This design was run with a modified .lib file in place of the original IHP SG13G2 PDK's. Gate delays, capacitances and power were changed (see the excerpt below), so these are not the results of the original IHP SG13G2. The PDK's .lef, .gds and wire RC files are unchanged.

**src/rtl/nest_checker_pkg.sv**
```systemverilog
// Shared types and helpers for the begin/end nesting checker.
//   - match_state_e : keyword matcher state encoding
//   - Ch*           : ASCII constants used by the matcher
//   - is_word_char  : identifier-character classifier
//   - fold_char     : lower-cases letters, passes everything else through
package nest_checker_pkg;

  typedef enum logic [3:0] {
    StDelim,
    StB,
    StBe,
    StBeg,
    StBegi,
    StBegin,
    StE,
    StEn,
    StEnd,
    StOther
  } match_state_e;

  localparam logic [7:0] ChB     = 8'h62;  // 'b'
  localparam logic [7:0] ChE     = 8'h65;  // 'e'
  localparam logic [7:0] ChG     = 8'h67;  // 'g'
  localparam logic [7:0] ChI     = 8'h69;  // 'i'
  localparam logic [7:0] ChN     = 8'h6e;  // 'n'
  localparam logic [7:0] ChD     = 8'h64;  // 'd'
  localparam logic [7:0] Ch0     = 8'h30;  // '0'
  localparam logic [7:0] Ch9     = 8'h39;  // '9'
  localparam logic [7:0] ChLowA  = 8'h61;  // 'a'
  localparam logic [7:0] ChLowZ  = 8'h7a;  // 'z'
  localparam logic [7:0] ChUnder = 8'h5f;  // '_'
  localparam logic [7:0] CaseBit = 8'h20;

  // OR-ing the case bit maps 'A'-'Z' onto 'a'-'z' and never lands a
  // non-letter inside 'a'-'z', so one range test covers both cases.
  function automatic logic is_letter(input logic [7:0] c);
    logic [7:0] l;
    l = c | CaseBit;
    return (l >= ChLowA) && (l <= ChLowZ);
  endfunction

  function automatic logic is_word_char(input logic [7:0] c);
    return is_letter(c) || ((c >= Ch0) && (c <= Ch9)) || (c == ChUnder);
  endfunction

  function automatic logic [7:0] fold_char(input logic [7:0] c);
    return is_letter(c) ? (c | CaseBit) : c;
  endfunction

endpackage

```
**src/rtl/kw_matcher.sv**
```systemverilog
// Keyword prefix matcher for "begin" / "end" on a lower-cased character stream.
// Ports:
//   clk, reset_n     : clock, asynchronous active-low reset
//   clear            : synchronous return to the delimiter state
//   valid, ch        : accepted (already folded) character
//   commit_begin/end : combinational pulse when a delimiter terminates the keyword
//   pend_begin/end   : registered decode, a complete keyword is in progress
module kw_matcher
  import nest_checker_pkg::*;
(
  input  logic       clk,
  input  logic       reset_n,
  input  logic       clear,
  input  logic       valid,
  input  logic [7:0] ch,
  output logic       commit_begin,
  output logic       commit_end,
  output logic       pend_begin,
  output logic       pend_end
);

  match_state_e state_q, state_d;
  logic         word;

  assign word = is_word_char(ch);

  // Advance along a keyword prefix when the expected letter arrives.
  function automatic match_state_e step(input logic w, input logic [7:0] c,
                                        input logic [7:0] want, input match_state_e nxt);
    if (!w)              return StDelim;
    else if (c == want)  return nxt;
    else                 return StOther;
  endfunction

  always_comb begin
    state_d = state_q;
    if (clear) begin
      state_d = StDelim;
    end else if (valid) begin
      unique case (state_q)
        StDelim: begin
          if (!word)           state_d = StDelim;
          else if (ch == ChB)  state_d = StB;
          else if (ch == ChE)  state_d = StE;
          else                 state_d = StOther;
        end
        StB:     state_d = step(word, ch, ChE, StBe);
        StBe:    state_d = step(word, ch, ChG, StBeg);
        StBeg:   state_d = step(word, ch, ChI, StBegi);
        StBegi:  state_d = step(word, ch, ChN, StBegin);
        StE:     state_d = step(word, ch, ChN, StEn);
        StEn:    state_d = step(word, ch, ChD, StEnd);
        StBegin, StEnd, StOther: state_d = word ? StOther : StDelim;
        default: state_d = StDelim;
      endcase
    end
  end

  always_ff @(posedge clk or negedge reset_n) begin
    if (!reset_n) begin
      state_q <= StDelim;
    end else begin
      state_q <= state_d;
    end
  end

  assign pend_begin   = (state_q == StBegin);
  assign pend_end     = (state_q == StEnd);
  assign commit_begin = valid && !clear && !word && pend_begin;
  assign commit_end   = valid && !clear && !word && pend_end;

endmodule

```
**config.mk**
```make
export PLATFORM = ihp-sg13g2
export DESIGN_NAME = kw_matcher
export DESIGN_NICKNAME = d
export VERILOG_FILES = /design/src/rtl/nest_checker_pkg.sv /design/src/rtl/kw_matcher.sv
export SDC_FILE = /design/constraint.sdc
export NUM_CORES = 1
export LEC_CHECK = 0
export BUFFER_PORTS_ARGS = -buffer_cell sg13g2_buf_2
export CAP_MARGIN = 20
export CELL_PAD_IN_SITES_DETAIL_PLACEMENT = 1
export CELL_PAD_IN_SITES_GLOBAL_PLACEMENT = 2
export CORE_AREA = 25 25 88 91
export DETAILED_ROUTE_END_ITERATION = 12
export DIE_AREA = 0 0 113 116
export LIB_FILES = /design/modified/sg13g2_stdcell_typ_1p20V_25C.lib
export PLACE_DENSITY_LB_ADDON = 0.1
export SKIP_LAST_GASP = 1
export SYNTH_ARGS = -nofsm -noshare
export SYNTH_HDL_FRONTEND = slang
export SYNTH_SLANG_ARGS = --single-unit
```
**constraint.sdc**
```tcl
create_clock -name clk -period 2 [get_ports clk]
set_clock_uncertainty 0.15 [all_clocks]
set_input_delay 0.3 -clock clk [delete_from_list [all_inputs] [get_ports clk]]
set_output_delay 0.3 -clock clk [all_outputs]
set_load 0.01 [all_outputs]
```
**ihp-sg13g2_excerpts/config.mk**
```make
# Some lines of ihp-sg13g2/config.mk
# The design's config.mk overrides what is set with ?=.
export DONT_USE_CELLS += \
sg13g2_lgcp_1 \
sg13g2_sighold \
sg13g2_slgcp_1 \
sg13g2_dfrbp_2
export CORE_MARGIN ?= 17.5
export PLACE_DENSITY ?= 0.65
export MIN_ROUTING_LAYER    ?= Metal2
export MAX_ROUTING_LAYER    ?= Metal5
```
**ihp-sg13g2_excerpts/tech.lef**
```lef
# Some lines of ihp-sg13g2/lef/sg13g2_tech.lef
LAYER Metal1
  TYPE ROUTING ;
  DIRECTION HORIZONTAL ;
  PITCH 0.42 ;
  WIDTH 0.16 ;
END Metal1
LAYER Metal2
  TYPE ROUTING ;
  DIRECTION VERTICAL ;
  PITCH 0.48 ;
  WIDTH 0.20 ;
END Metal2
LAYER Metal3
  TYPE ROUTING ;
  DIRECTION HORIZONTAL ;
  PITCH 0.42 ;
  WIDTH 0.20 ;
END Metal3
LAYER Metal4
  TYPE ROUTING ;
  DIRECTION VERTICAL ;
  PITCH 0.48 ;
  WIDTH 0.20 ;
END Metal4
LAYER Metal5
  TYPE ROUTING ;
  DIRECTION HORIZONTAL ;
  PITCH 0.42 ;
  WIDTH 0.20 ;
END Metal5
# Some lines of ihp-sg13g2/lef/sg13g2_stdcell.lef
SITE CoreSite
  CLASS CORE ;
  SIZE 0.48 BY 3.78 ;
END CoreSite
```
**ihp-sg13g2_excerpts/setRC.tcl**
```tcl
# Some lines of ihp-sg13g2/setRC.tcl
# Resistance in kohm and capacitance in pF, per um of wire. Final timing uses extracted values instead.
set_layer_rc -layer Metal2 -resistance 2.53519E-03 -capacitance 1.69121E-04
set_layer_rc -layer Metal3 -resistance 1.54329E-03 -capacitance 1.82832E-04
set_layer_rc -layer Metal4 -resistance 6.31424E-04 -capacitance 1.66454E-04
set_layer_rc -layer Metal5 -resistance 6.84051E-04 -capacitance 8.57431E-05
set_wire_rc -signal -resistance 2.07259E-03 -capacitance 1.73072E-04
set_wire_rc -clock -resistance 2.48603E-03 -capacitance 1.44812E-04
```
**ihp-sg13g2_excerpts/modified/cells.lib**
```liberty
/* Modified .lib (not the original IHP SG13G2 values) */
/* An excerpt, not the whole library; the values are the modified ones that the flow read. Cells:
   for some kinds of gate, the type with the most instances after synthesis (run 1). Some cells of
   the worst setup path after layout (run 1) are included. Delay tables are given for some arcs of
   that path, cut to the rows and columns near its slews and loads. Further tables are examples,
   with their first few index points only. Other cells, attributes and tables are omitted. */
/* /design/modified/sg13g2_stdcell_typ_1p20V_25C.lib (modified) */
library (sg13g2_stdcell_typ_1p20V_25C) {
  delay_model : table_lookup;
  capacitive_load_unit (1,pf);
  leakage_power_unit : "1pW";
  time_unit : "1ns";
  voltage_unit : "1V";
  nom_voltage : 1.2;
  power_lut_template (POWER_7x7ds1) {
    variable_1 : input_transition_time;
    variable_2 : total_output_net_capacitance;
  }
  lu_table_template (TIMING_DELAY_7x7ds1) {
    variable_1 : input_net_transition;
    variable_2 : total_output_net_capacitance;
  }
  power_lut_template (passive_POWER_7x1ds1) {
    variable_1 : input_transition_time;
  }
  cell (sg13g2_a21oi_1) {
    area : 9.072;
    cell_leakage_power : 56.0937;
    pin (Y) {
      direction : "output";
      function : "!((A1*A2)+B1)";
      max_capacitance : 0.3;
      timing () {
        related_pin : "A2";
        timing_sense : negative_unate;
        timing_type : combinational;
        cell_rise (TIMING_DELAY_7x7ds1) {
          index_1 ("0.0186, 0.0966, 0.174");
          index_2 ("0.001, 0.0234");
          values ( \
            "0.0395608, 0.134245", \
            "0.0598496, 0.158139", \
            "0.0720979, 0.178183" \
          );
        }
      }
    }
    pin (A1) {
      direction : "input";
      capacitance : 0.00289336;
    }
    pin (A2) {
      direction : "input";
      capacitance : 0.00292751;
    }
    pin (B1) {
      direction : "input";
      capacitance : 0.00276316;
    }
  }
  cell (sg13g2_and2_1) {
    area : 9.072;
    cell_leakage_power : 99.0792;
    pin (X) {
      direction : "output";
      function : "(A*B)";
      max_capacitance : 0.3;
      timing () {
        related_pin : "B";
        timing_sense : positive_unate;
        timing_type : combinational;
        cell_rise (TIMING_DELAY_7x7ds1) {
          index_1 ("0.0186, 0.0966, 0.174, 0.3294");
          index_2 ("0.001, 0.0234");
          values ( \
            "0.0644866, 0.127133", \
            "0.0926216, 0.155987", \
            "0.111803, 0.176258", \
            "0.13947, 0.206222" \
          );
        }
      }
    }
    pin (A) {
      direction : "input";
      capacitance : 0.00193235;
    }
    pin (B) {
      direction : "input";
      capacitance : 0.00192745;
    }
  }
  cell (sg13g2_buf_2) {
    area : 9.072;
    cell_leakage_power : 132.528;
    pin (X) {
      direction : "output";
      function : "A";
      max_capacitance : 0.6;
      timing () {
        related_pin : "A";
        timing_sense : positive_unate;
        timing_type : combinational;
        cell_fall (TIMING_DELAY_7x7ds1) {
          index_1 ("0.0186, 0.0966");
          index_2 ("0.001, 0.0468, 0.078");
          values ( \
            "0.0463963, 0.0931517, 0.119857", \
            "0.0739698, 0.121713, 0.148483" \
          );
        }
      }
    }
    pin (A) {
      direction : "input";
      capacitance : 0.00290738;
    }
  }
  cell (sg13g2_dfrbpq_1) {
    area : 48.9888;
    cell_leakage_power : 336.941;
    pin (Q) {
      direction : "output";
      function : "IQ";
      max_capacitance : 0.3;
      timing () {
        related_pin : "CLK";
        timing_sense : non_unate;
        timing_type : rising_edge;
        cell_rise (TIMING_DELAY_7x7ds1) {
          index_1 ("0.0186, 0.0966, 0.174");
          index_2 ("0.001, 0.0234");
          values ( \
            "0.115671, 0.163951", \
            "0.143473, 0.192179", \
            "0.162468, 0.211085" \
          );
        }
      }
    }
    pin (CLK) {
      direction : "input";
      capacitance : 0.00240962;
      internal_power () {
        rise_power (passive_POWER_7x1ds1) {
          index_1 ("0.0186, 0.0966");
          values ( \
            "0.0109363, 0.0105539" \
          );
        }
      }
    }
    pin (D) {
      direction : "input";
      capacitance : 0.00123507;
    }
    pin (RESET_B) {
      direction : "input";
      capacitance : 0.00442539;
    }
    ff (IQ,IQN) {
      clear : "RESET_B'";
      clocked_on : "CLK";
      next_state : "D";
    }
  }
  cell (sg13g2_inv_1) {
    area : 5.4432;
    cell_leakage_power : 22.6812;
    pin (Y) {
      direction : "output";
      function : "!(A)";
      max_capacitance : 0.3;
      timing () {
        related_pin : "A";
        timing_sense : negative_unate;
        timing_type : combinational;
        cell_rise (TIMING_DELAY_7x7ds1) {
          index_1 ("0.0186, 0.0966");
          index_2 ("0.001, 0.0234, 0.039");
          values ( \
            "0.020976, 0.0865948, 0.1307", \
            "0.0406301, 0.129927, 0.175789" \
          );
        }
      }
    }
    pin (A) {
      direction : "input";
      capacitance : 0.00275275;
    }
  }
  cell (sg13g2_nand4_1) {
    area : 10.8864;
    cell_leakage_power : 38.4602;
    pin (Y) {
      direction : "output";
      function : "!(A*B*C*D)";
      max_capacitance : 0.3;
      timing () {
        related_pin : "A";
        timing_sense : negative_unate;
        timing_type : combinational;
        cell_rise (TIMING_DELAY_7x7ds1) {
          index_1 ("0.0186, 0.0966, 0.174");
          index_2 ("0.001, 0.0234, 0.039");
          values ( \
            "0.0160801, 0.0535439, 0.0790535", \
            "0.0309899, 0.0790588, 0.105339", \
            "0.0383922, 0.0994056, 0.128616" \
          );
        }
      }
      internal_power () {
        related_pin : "D";
        rise_power (POWER_7x7ds1) {
          index_1 ("0.0186, 0.0966");
          index_2 ("0.001, 0.0234");
          values ( \
            "0.00300633, 0.00295804", \
            "0.00274588, 0.00285088" \
          );
        }
      }
    }
    pin (A) {
      direction : "input";
      capacitance : 0.00318684;
    }
    pin (B) {
      direction : "input";
      capacitance : 0.00334148;
    }
    pin (C) {
      direction : "input";
      capacitance : 0.00336227;
    }
    pin (D) {
      direction : "input";
      capacitance : 0.00332927;
    }
  }
  cell (sg13g2_nor3_1) {
    area : 9.072;
    cell_leakage_power : 47.5421;
    pin (Y) {
      direction : "output";
      function : "!(A+B+C)";
      max_capacitance : 0.3;
      internal_power () {
        related_pin : "C";
        rise_power (POWER_7x7ds1) {
          index_1 ("0.0186, 0.0966");
          index_2 ("0.001, 0.0234, 0.039");
          values ( \
            "0.00206979, 0.00229747, 0.00229298", \
            "0.00197573, 0.00214798, 0.00215849" \
          );
        }
      }
    }
    pin (A) {
      direction : "input";
      capacitance : 0.00261955;
    }
    pin (B) {
      direction : "input";
      capacitance : 0.00262937;
    }
    pin (C) {
      direction : "input";
      capacitance : 0.00252192;
    }
  }
  cell (sg13g2_nor4_1) {
    area : 10.8864;
    pin (Y) {
      direction : "output";
      function : "!(A+B+C+D)";
      max_capacitance : 0.3;
      timing () {
        related_pin : "C";
        timing_sense : negative_unate;
        timing_type : combinational;
        cell_fall (TIMING_DELAY_7x7ds1) {
          index_1 ("0.0186, 0.0966");
          index_2 ("0.001, 0.0234");
          values ( \
            "0.0239496, 0.0660637", \
            "0.0485314, 0.104826" \
          );
        }
      }
    }
    pin (A) {
      direction : "input";
      capacitance : 0.00259847;
    }
    pin (B) {
      direction : "input";
      capacitance : 0.00261261;
    }
    pin (C) {
      direction : "input";
      capacitance : 0.00258593;
    }
    pin (D) {
      direction : "input";
      capacitance : 0.00246435;
    }
  }
  cell (sg13g2_o21ai_1) {
    area : 9.072;
    cell_leakage_power : 62.0536;
    pin (Y) {
      direction : "output";
      function : "!((A1+A2)*B1)";
      max_capacitance : 0.3;
      timing () {
        related_pin : "A1";
        timing_sense : negative_unate;
        timing_type : combinational;
        cell_rise (TIMING_DELAY_7x7ds1) {
          index_1 ("0.0186, 0.0966");
          index_2 ("0.001, 0.0234, 0.039");
          values ( \
            "0.0447838, 0.14983, 0.221759", \
            "0.0638834, 0.171541, 0.24366" \
          );
        }
      }
    }
    pin (A1) {
      direction : "input";
      capacitance : 0.00313554;
    }
    pin (A2) {
      direction : "input";
      capacitance : 0.00310676;
    }
    pin (B1) {
      direction : "input";
      capacitance : 0.00298496;
    }
  }
  cell (sg13g2_or4_1) {
    area : 14.5152;
    cell_leakage_power : 83.153;
    pin (X) {
      direction : "output";
      function : "(A+B+C+D)";
      max_capacitance : 0.3;
      timing () {
        related_pin : "A";
        timing_sense : positive_unate;
        timing_type : combinational;
        cell_fall (TIMING_DELAY_7x7ds1) {
          index_1 ("0.0186, 0.0966, 0.174");
          index_2 ("0.001, 0.0234");
          values ( \
            "0.126701, 0.185839", \
            "0.144507, 0.20363", \
            "0.157351, 0.2169" \
          );
        }
      }
    }
    pin (A) {
      direction : "input";
      capacitance : 0.00222555;
    }
    pin (B) {
      direction : "input";
      capacitance : 0.00214755;
    }
    pin (C) {
      direction : "input";
      capacitance : 0.00211938;
    }
    pin (D) {
      direction : "input";
      capacitance : 0.00204877;
    }
  }
}
```
Results with the modified .lib:
---- The excerpt's cells in the synthesized netlist (run 1) ----
cells by type
  cell type         count  total area (sq um)
  nor3_1            10     90.7
  nand4_1           7      76.2
  and2_1            5      45.4
  o21ai_1           5      45.4
  inv_1             5      27.2
  dfrbpq_1          4      196.0
  a21oi_1           4      36.3
  nor4_1            3      32.7
  or4_1             1      14.5
  buf_2             1      9.1
  other types (12)  32     310.2
  total             77     883.6

---- Cell delays on the worst setup path of the routed design (run 1) ----
Loads are pin plus wire capacitance. Wire resistance can move a delay away from a plain table lookup.
launch
  path kind ............................... input to output
  input arrival ........................... 0.3000 ns
arc by arc
  cell type  arc      edges         input wire delay (ns)  input slew (ns)  load capacitance (pF)  cell delay (ns)  arrival at the output (ns)
  buf_2      A to X   fall to fall  0.0000                 0.0001           0.0250                 0.0641           0.3641
  or4_1      A to X   fall to fall  0.0002                 0.0376           0.0046                 0.1405           0.5048
  a21oi_1    A2 to Y  fall to rise  0.0000                 0.0313           0.0031                 0.0519           0.5568
  nor4_1     C to Y   rise to fall  0.0000                 0.0388           0.0102                 0.0492           0.6060
  nor3_1     C to Y   fall to rise  0.0001                 0.0413           0.0091                 0.1108           0.7169
  and2_1     B to X   rise to rise  0.0001                 0.1213           0.0038                 0.1065           0.8236
  buf_2      A to X   rise to rise  0.0000                 0.0290           0.0133                 0.0606           0.8843
end of the path
  arrival ................................. 0.8845 ns
  required time ........................... 1.5500 ns
  path slack .............................. 0.6655 ns

Results with the modified .lib:
==> impl_metrics.yaml, run 1 <==
status:
  status: "finished, final reports clean"
sta:
  clock.fmax_mhz: 749
  finalCritPeriodShare: 0.667
  report.final.slew_viol_count: 0
  period_minus_slack_ns: 1.33
  drv_fanout: 0
  hold_viol: 0
  fin_tns_setup_ns: 0
  relSlewSlack: 0.925
  whs_ns: 0.112
  max_slew.worst_pin.slew_ns: 0.189
  rsz0062_at_grt: "no"
  setup_viol: 0
run:
  cap_violations: 0
global_route:
  metal2_usage: 0.0679
  grt-busiest-layer: "Metal2"
  antenna_found_initial: 0
  grt_first_pass_wirelength_mm: 4.21
  track_usage: 0.0285
  use_metal4: 0
  use_metal3: 0.0479
  grt_max_degree: 9
  grt-ovfl-total: 0
  grt_pass1_vias: 690
placement:
  dp_cells: 95
  dpl.hpwl_mm: 2.25
  gp_congestion: 0.503
  place_area_sq_um: 1040
  numPortBuffers: 15
power_and_ir_drop:
  p_sw_uw: 47.3
  power_density_nw_per_um2: 182
  combinationalPowerShare: 0.220
  p_leak_uw: 0.0769
  seqPwrFrac: 0.592
  ir_drop_mv: 0.198
  p_int_uw: 147
  power.share.switching: 0.244
  clkPwrFrac: 0.188
  power_uw: 194
yosys:
  yosysTopAreaCellShare: 0.222
  synthesis.area_sq_um: 884
  ys_ff_latch: 4
  yosys_most_used_dff: "dfrbpq_1"
  ys_types: 22
  syn_inst: 77
  synth_area_leaders: "dfrbpq_1, nor3_1, nand4_1, nor2b_1, and2_1"
  yosysMostFrequentCell: "nor3_1"
  synth_commonest_cells: "nor3_1, nand4_1, nor2b_1, nand2_1, nor2_1"
  yosysWarnings: 1
  synth_fp_nets: 89
  synth_area_per_cell_sq_um: 11.5
  netlist.top_cell.by_area: "dfrbpq_1"
  seq_area_frac_synth: 0.222
finish:
  seqCellArea_sq_um: 196
  nets: 112
  top_regs: "state_q (4)"
  largest-register: "state_q"
  multi_input_area_sq_um: 651
  largest_register_ffs: 4
  n_fill_cell: 332
  finalInstanceArea_sq_um: 1070
  syn_to_final_growth_pct: 20.7
  insertedDiodeCount: 0
  drive_above_1_share: 0.204
  finalNonFillerCells: 98
drt:
  drt_iter0_markers: 45
  wirelength_mm: 2.64
  dr.pass1.iters: 4
  viasPerCell: 6.44
  post_drt_wl_per_cell_um: 27.0
  routed-via-count: 631
  drcViolationCount: 0
  detail-route-antenna-nets: 0
setup_path:
  path_buf_inv: 2
  slowest_stage: "or4_1"
  arrival_ns: 0.88
  cpMostUsedCell: "buf_2"
  worstPathMaxFanout: 7
  cpPeakStageDelay_ns: 0.14
  startpoint_type: "input pin"
  crit_family: "simple AND/OR/NAND/NOR gates"
  worstSetupEndpointType: "primary output"
  required_ns: 1.55
  crit_chain: "buf_2, or4_1, a21oi_1, nor4_1, nor3_1, and2_1, buf_2"
  critPathKind: "in2out"
die:
  fp-row-count: 17
  die_area_sq_um: 13100
  nWellTaps: 0
  top_level_ports: 16
  die_w_um: 113
  core_area_sq_um: 4010
  fp.dieH_um: 116
  start_util: 0.220
cts:
  postCtsHoldBufs: 0
  clock-root-buffer: "buf_2"
  cts_made_buffers: 3
  post_cts.repair.setup_buffers: 0
  clk_latency_ns: 0.10
  h-tree-depth: 1
  tritoncts: "done"
  clkTransAtPathRegs_ns: 0.02
  cts_sinks: 4
  clockBufferDepth: 2
  cts_resized: 0
min_path:
  holdCritPathClass: "reg2reg"
worst min-delay path, delay by kind of cell, from the launching register on:
| kind | cells | cell delay [ns] |
|---|---|---|
| and+or+nand+nor | 2 | 0.08 |
| DFF | 1 | 0.15 |
through the flow:
step,setup slack [ns],util
global route,0.591,0.266
detailed placement,0.656,0.259
CTS,0.653,0.266
floorplan,0.856,-
global placement,0.671,0.259
finish,0.665,0.266
layout make-up:
class                   count  area share
flip-flops and latches      4       0.184
clock buffers               3      0.0255
repair buffers             19       0.155
multi-input cells          67       0.611
inverters                   5      0.0255
layer usage:
| metal | vias to the layer above | wire length, um |
|---|---|---|
| Metal5 | - | 0 |
| Metal4 | 0 | 60 |
| Metal3 | 8 | 1240 |
| Metal2 | 293 | 1340 |
| Metal1 | 330 | - |
kinds of logic (layout without fill, tap and decap cells):
logic type             Yosys count  in the layout  synth area share
AOI/OAI and AO/OA               14             14             0.168
buffers and inverters            6             27            0.0411
and+or+nand+nor                 53             53             0.569
DFF                              4              4             0.222
power groups by stage:
stage	Combinational (uW)	Sequential [uW]	Clock, uW
after floorplan	23.1	115	0
after global placement	43.2	116	0
after detailed placement	43.0	116	0
after CTS	43.1	115	37.7
after global routing	48.7	115	42.8
final	42.6	115	36.4
path summary, 6_finish.rpt:
kind / start / endpoint / slack [ns] / cells past startpoint
max: ch[3] / commit_end / 0.67 / 7
min: state_q[3]$_DFFE_PN0P_ / state_q[3]$_DFFE_PN0P_ / 0.11 / 2
max reg2reg: state_q[0]$_DFFE_PN0P_ / state_q[0]$_DFFE_PN0P_ / 1.06 / 6
min reg2reg: state_q[3]$_DFFE_PN0P_ / state_q[3]$_DFFE_PN0P_ / 0.11 / 2
max in group asynchronous: reset_n / state_q[0]$_DFFE_PN0P_ / 1.49 / 1
min in group asynchronous: reset_n / state_q[1]$_DFFE_PN0P_ / 0.19 / 1
placed cells by master (no fill, tap or decap):
cell type / count
nand3b_1: 1
nand3_1: 2
and2_1: 5
buf_2: 18
a21o_1: 1
or4_1: 1
nor2b_2: 2
nand2b_1: 1
and4_1: 1
nor4_1: 3
inv_1: 5
nor2_1: 6
nor3_1: 10
nand2_1: 6
a21oi_1: 4
or3_1: 1
nand4_1: 7
nor2b_1: 7
a221oi_1: 3
o21ai_1: 5
dfrbpq_1: 4
a22oi_1: 1
buf_1: 4
Power figures use the tool's default switching activity.
==> run 2: changes to the inputs <==
==> constraint.sdc (replaced) <==
create_clock -name clk -period 1.1 [get_ports clk]
set_clock_uncertainty 0.15 [all_clocks]
set_input_delay 0.165 -clock clk [delete_from_list [all_inputs] [get_ports clk]]
set_output_delay 0.165 -clock clk [all_outputs]
set_load 0.01 [all_outputs]
Results with the modified .lib:
==> run 2 against run 1 <==
Effect of this change: worst hold slack got worse by 0.093 ns; clock-buffer cell count unchanged; combinational power increased by 84%; critical path depth unchanged; highest routed layer unchanged; largest cell class unchanged; sequential power increased by 84%.
==> impl_metrics.yaml, run 2 (synthesis gave the netlist of run 1 again) <==
sta:
  period_minus_slack_ns: 1.03
  setup_viol: 0
  rsz0062_at_grt: "no"
  hold_viol: 0
  fin_tns_setup_ns: 0
  clock.fmax_mhz: 967
  finalCritPeriodShare: 0.940
  whs_ns: 0.0190
  drv_fanout: 0
  report.final.slew_viol_count: 0
  relSlewSlack: 0.918
  max_slew.worst_pin.slew_ns: 0.204
finish:
  nets: 116
  n_fill_cell: 330
  utilization: 0.275
  final_cell_mix: "buf_2, nor3_1, buf_1, nor2b_1, nand4_1"
  syn_to_final_growth_pct: 24.8
  top_regs: "state_q (4)"
  largest-register: "state_q"
  drive_above_1_share: 0.206
  layout_commonest_cell: "buf_2"
  largest_register_ffs: 4
  insertedDiodeCount: 0
cts:
  post_cts.repair.setup_buffers: 0
  clock-root-buffer: "buf_2"
  h-tree-depth: 1
  clkTransAtPathRegs_ns: 0.02
  clk_latency_ns: 0.10
  cts_made_buffers: 3
  clockBufferDepth: 2
  cts_sinks: 4
  postCtsHoldBufs: 0
  tritoncts: "done"
setup_path:
  crit_chain: "buf_2, or4_1, a21oi_1, nor4_1, nor3_2, and2_1, buf_2"
  worstPathMaxFanout: 7
  required_ns: 0.78
  cpMostUsedCell: "buf_2"
  critPathKind: "in2out"
  slowest_stage: "nor4_1"
  crit_family: "simple AND/OR/NAND/NOR gates"
  startpoint_type: "input pin"
  worstSetupEndpointType: "primary output"
  arrival_ns: 0.72
  path_buf_inv: 2
  cpPeakStageDelay_ns: 0.19
drt:
  wl_metal2_mm: 1.45
  wirelength_mm: 2.69
  dr.pass1.iters: 4
  route.metal3.wl_mm: 1.22
  viasPerCell: 6.55
  drcViolationCount: 0
  drt_iter0_markers: 65
  post_drt_wl_per_cell_um: 26.4
  wl_metal4_um: 23
  routed-via-count: 668
  detail-route-antenna-nets: 0
min_path:
  holdCritPathClass: "in2reg"
die:
  fp-row-count: 17
  core_area_sq_um: 4010
  start_util: 0.220
  die_area_sq_um: 13100
  nWellTaps: 0
  top_level_ports: 16
  die_w_um: 113
  fp.dieH_um: 116
run:
  cap_violations: 0
global_route:
  grt_first_pass_wirelength_mm: 4.31
  grt_max_degree: 8
  antenna_found_initial: 0
  track_usage: 0.0298
  grt-ovfl-total: 0
  grt_pass1_vias: 684
power_and_ir_drop:
  p_leak_uw: 0.0764
  power_density_nw_per_um2: 324
  ir_drop_mv: 0.438
status:
  status: "finished, final reports clean"
placement:
  gp_congestion: 0.503
  numPortBuffers: 15
  dpl.hpwl_mm: 2.27
## run 2: changes by cell type in the layout (fill, tap and decap cells not counted), sizes merged
cell,before,now
buf,22,26
## run 2: timing repair
| item | in CTS | in global routing |
|---|---|---|
| endpoints found under the hold margin | 0 | 0 |
| endpoints found under the setup margin | 0 | 2 |
| resized for setup | 0 | 1 |
## run 2: final timing paths
kind | start | endpoint | slack [ns] | cells after the start
min reg2reg | state_q[1]$_DFFE_PN0P_ | state_q[0]$_DFFE_PN0P_ | 0.18 | 3
max in group asynchronous | reset_n | state_q[3]$_DFFE_PN0P_ | 0.73 | 1
min | clear | state_q[1]$_DFFE_PN0P_ | 0.02 | 2
min in group asynchronous | reset_n | state_q[1]$_DFFE_PN0P_ | 0.05 | 1
max | ch[3] | commit_begin | 0.07 | 7
max reg2reg | state_q[3]$_DFFE_PN0P_ | state_q[3]$_DFFE_PN0P_ | 0.20 | 5
## run 2: report_power, final
| group | switching [uW] | internal [uW] |
|---|---|---|
| sequential | 8.33 | 203 |
| combinational | 48.2 | 30.2 |
| clock | 32.5 | 34.5 |
| total | 89.0 | 268 |
## run 2: area by class of cell
| type | instances | area [sq um] | area share |
|---|---|---|---|
| Sequential cell | 4 | 196 | 0.178 |
| Clock buffer | 3 | 27.2 | 0.0247 |
| Multi-Input combinational cell | 67 | 659 | 0.597 |
| Timing Repair Buffer | 23 | 194 | 0.176 |
| Inverter | 5 | 27.2 | 0.0247 |
## run 2: worst reg2reg max path, delay by kind of cell, from the launching register on
| family | cells | stage delay, ns |
|---|---|---|
| AND/OR/NAND/NOR | 3 | 0.27 |
| AO/OA/AOI/OAI | 1 | 0.12 |
| buffers and inverters | 1 | 0.09 |
| flip-flops | 1 | 0.19 |
## run 2: layer usage
| metal | share of wire | track usage |
|---|---|---|
| Metal2 | 0.54 | 0.0763 |
| Metal4 | 0.0085 | 0 |
| Metal5 | 0 | 0 |
| Metal3 | 0.45 | 0.0459 |
## run 2: through the flow
step	instances	worst slack (ns)	total power (uW)	cell area, sq um
final	102	0.0662	357	1100
after global placement	99	0.0398	291	1070
after global routing	102	0.00124	386	1100
after detailed placement	99	0.0225	291	1070
after CTS	102	0.0209	359	1100
after floorplan	77	0.226	251	884
==> run 3: changes to the inputs <==
--- a/config.mk
+++ b/config.mk
@@ -14,6 +14,7 @@
 export DIE_AREA = 0 0 113 116
 export LIB_FILES = /design/modified/sg13g2_stdcell_typ_1p20V_25C.lib
 export PLACE_DENSITY_LB_ADDON = 0.1
+export RECOVER_POWER = 50
 export SKIP_LAST_GASP = 1
 export SYNTH_ARGS = -nofsm -noshare
 export SYNTH_HDL_FRONTEND = slang
Results with the modified .lib:
==> run 3 against run 2 <==
Effect of this change: core utilization fell by 0.090 points; sequential power barely moved; first-iteration DRC count fell by 9.2%; power barely moved; highest routed layer unchanged; register-to-register slack barely moved; wire length fell by 0.22%.
==> impl_metrics.yaml, run 3 (synthesis gave the netlist of run 1 again) <==
die:
  die_area_sq_um: 13100
  top_level_ports: 16
  nWellTaps: 0
  fp-row-count: 17
  core_area_sq_um: 4010
  start_util: 0.220
  die_w_um: 113
  fp.dieH_um: 116
drt:
  dr.pass1.iters: 4
  post_drt_wl_per_cell_um: 26.3
  wirelength_mm: 2.69
  viasPerCell: 6.55
  detail-route-antenna-nets: 0
  drt_iter0_markers: 59
  routed-via-count: 668
  drcViolationCount: 0
global_route:
  grt_first_pass_wirelength_mm: 4.31
  use_metal3: 0.0459
  grt_max_degree: 8
  grt-ovfl-total: 0
  use_metal4: 0
  metal2_usage: 0.0763
  antenna_found_initial: 0
  grt-busiest-layer: "Metal2"
  grt_pass1_vias: 684
  track_usage: 0.0298
power_and_ir_drop:
  seqPwrFrac: 0.593
  p_sw_uw: 89.3
  power_uw: 357
  p_leak_uw: 0.0763
  power_density_nw_per_um2: 325
  p_int_uw: 268
  clkPwrFrac: 0.189
  ir_drop_mv: 0.438
  power.share.switching: 0.250
  combinationalPowerShare: 0.219
sta:
  clock.fmax_mhz: 968
  hold_viol: 0
  finalCritPeriodShare: 0.939
  fin_tns_setup_ns: 0
  report.final.slew_viol_count: 0
  max_slew.worst_pin.slew_ns: 0.204
  drv_fanout: 0
  relSlewSlack: 0.918
  rsz0062_at_grt: "no"
  period_minus_slack_ns: 1.03
  setup_viol: 0
min_path:
  holdCritPathClass: "in2reg"
  min_to: "state_q[1]$_DFFE_PN0P_"
  hold_start: "clear"
  min_path_cells: 2
cts:
  clock-root-buffer: "buf_2"
  clkTransAtPathRegs_ns: 0.02
  cts_sinks: 4
  tritoncts: "done"
  clk_latency_ns: 0.10
  cts_made_buffers: 3
  h-tree-depth: 1
  clockBufferDepth: 2
setup_path:
  worstSetupEndpointType: "primary output"
  critPathKind: "in2out"
  reg2reg_from: "state_q[3]$_DFFE_PN0P_"
  crit_family: "simple AND/OR/NAND/NOR gates"
  arrival_ns: 0.72
  path_buf_inv: 2
  reg2regPathDepth: 5
  r2r_slack_ns: 0.20
  startpoint_type: "input pin"
  required_ns: 0.78
  cpMostUsedCell: "buf_2"
  worstPathMaxFanout: 7
  crit_chain: "buf_2, or4_1, a21oi_1, nor4_1, nor3_2, and2_1, buf_2"
  slowest_stage: "nor4_1"
  timing.rr.end: "state_q[3]$_DFFE_PN0P_"
  cp.depth: 7
  cpPeakStageDelay_ns: 0.19
placement:
  gp_congestion: 0.503
  dpl.hpwl_mm: 2.27
  numPortBuffers: 15
finish:
  final_cell_mix: "buf_2, buf_1, nor3_1, nor2b_1, nand4_1"
  nets: 116
  top_regs: "state_q (4)"
  largest_register_ffs: 4
  n_fill_cell: 332
  layout_commonest_cell: "buf_2"
  syn_to_final_growth_pct: 24.4
  drive_above_1_share: 0.186
  insertedDiodeCount: 0
  largest-register: "state_q"
run:
  cap_violations: 0
status:
  status: "finished, final reports clean"
run 3: cell count changes in the layout (fill, tap and decap cells not counted):
| cell | before | now |
|---|---|---|
| buf_1 | 8 | 10 |
| buf_2 | 18 | 16 |
run 3: cell type report:
cell class / count / area (sq um) / share of cell area
timing repair buffer: 23 / 191 / 0.173
inverter: 5 / 27.2 / 0.0248
multi-input combinational: 67 / 659 / 0.599
clock buffer: 3 / 27.2 / 0.0248
sequential: 4 / 196 / 0.178
run 3: power groups by stage:
stage / clock network (uW) / registers (uW) / logic, uW
CTS: 68.9 / 212 / 78.2
detailed placement: 0 / 213 / 77.9
finish: 67.4 / 212 / 78.1
floorplan: 0 / 209 / 41.9
global placement: 0 / 214 / 77.4
global route: 84.1 / 212 / 89.5
run 3: stage by stage:
step,utilization,hold WS (ns),cell area (sq um),setup slack [ns],cells
after CTS,0.273,0.0151,1100,0.0209,102
after detailed placement,0.267,0.121,1070,0.0225,99
after global placement,0.267,0.122,1070,0.0398,99
after floorplan,-,0.0527,884,0.226,77
after global routing,0.274,0.0156,1100,0.00124,102
final,0.274,0.0187,1100,0.0667,102
run 3: timing repair:
item                                    in CTS  in global routing
gates resized for setup                      0                  1
endpoints found under the setup margin       0                  2
setup buffers                                0                  0
hold buffers                                 0                  0
run 3: how the worst max path moves through the flow:
stage,from,slack (ns),end
after floorplan,ch[3],0.23,commit_begin
after global placement,ch[3],0.04,commit_begin
after detailed placement,ch[3],0.02,commit_begin
after CTS,ch[3],0.02,commit_begin
after global routing,ch[3],0.001,commit_begin
final,ch[3],0.07,commit_begin
run 3: metal layers:
metal	vias to the layer above	routed length, um
Metal3	9	1210
Metal4	0	23
Metal5	-	0
Metal1	343	-
Metal2	316	1450
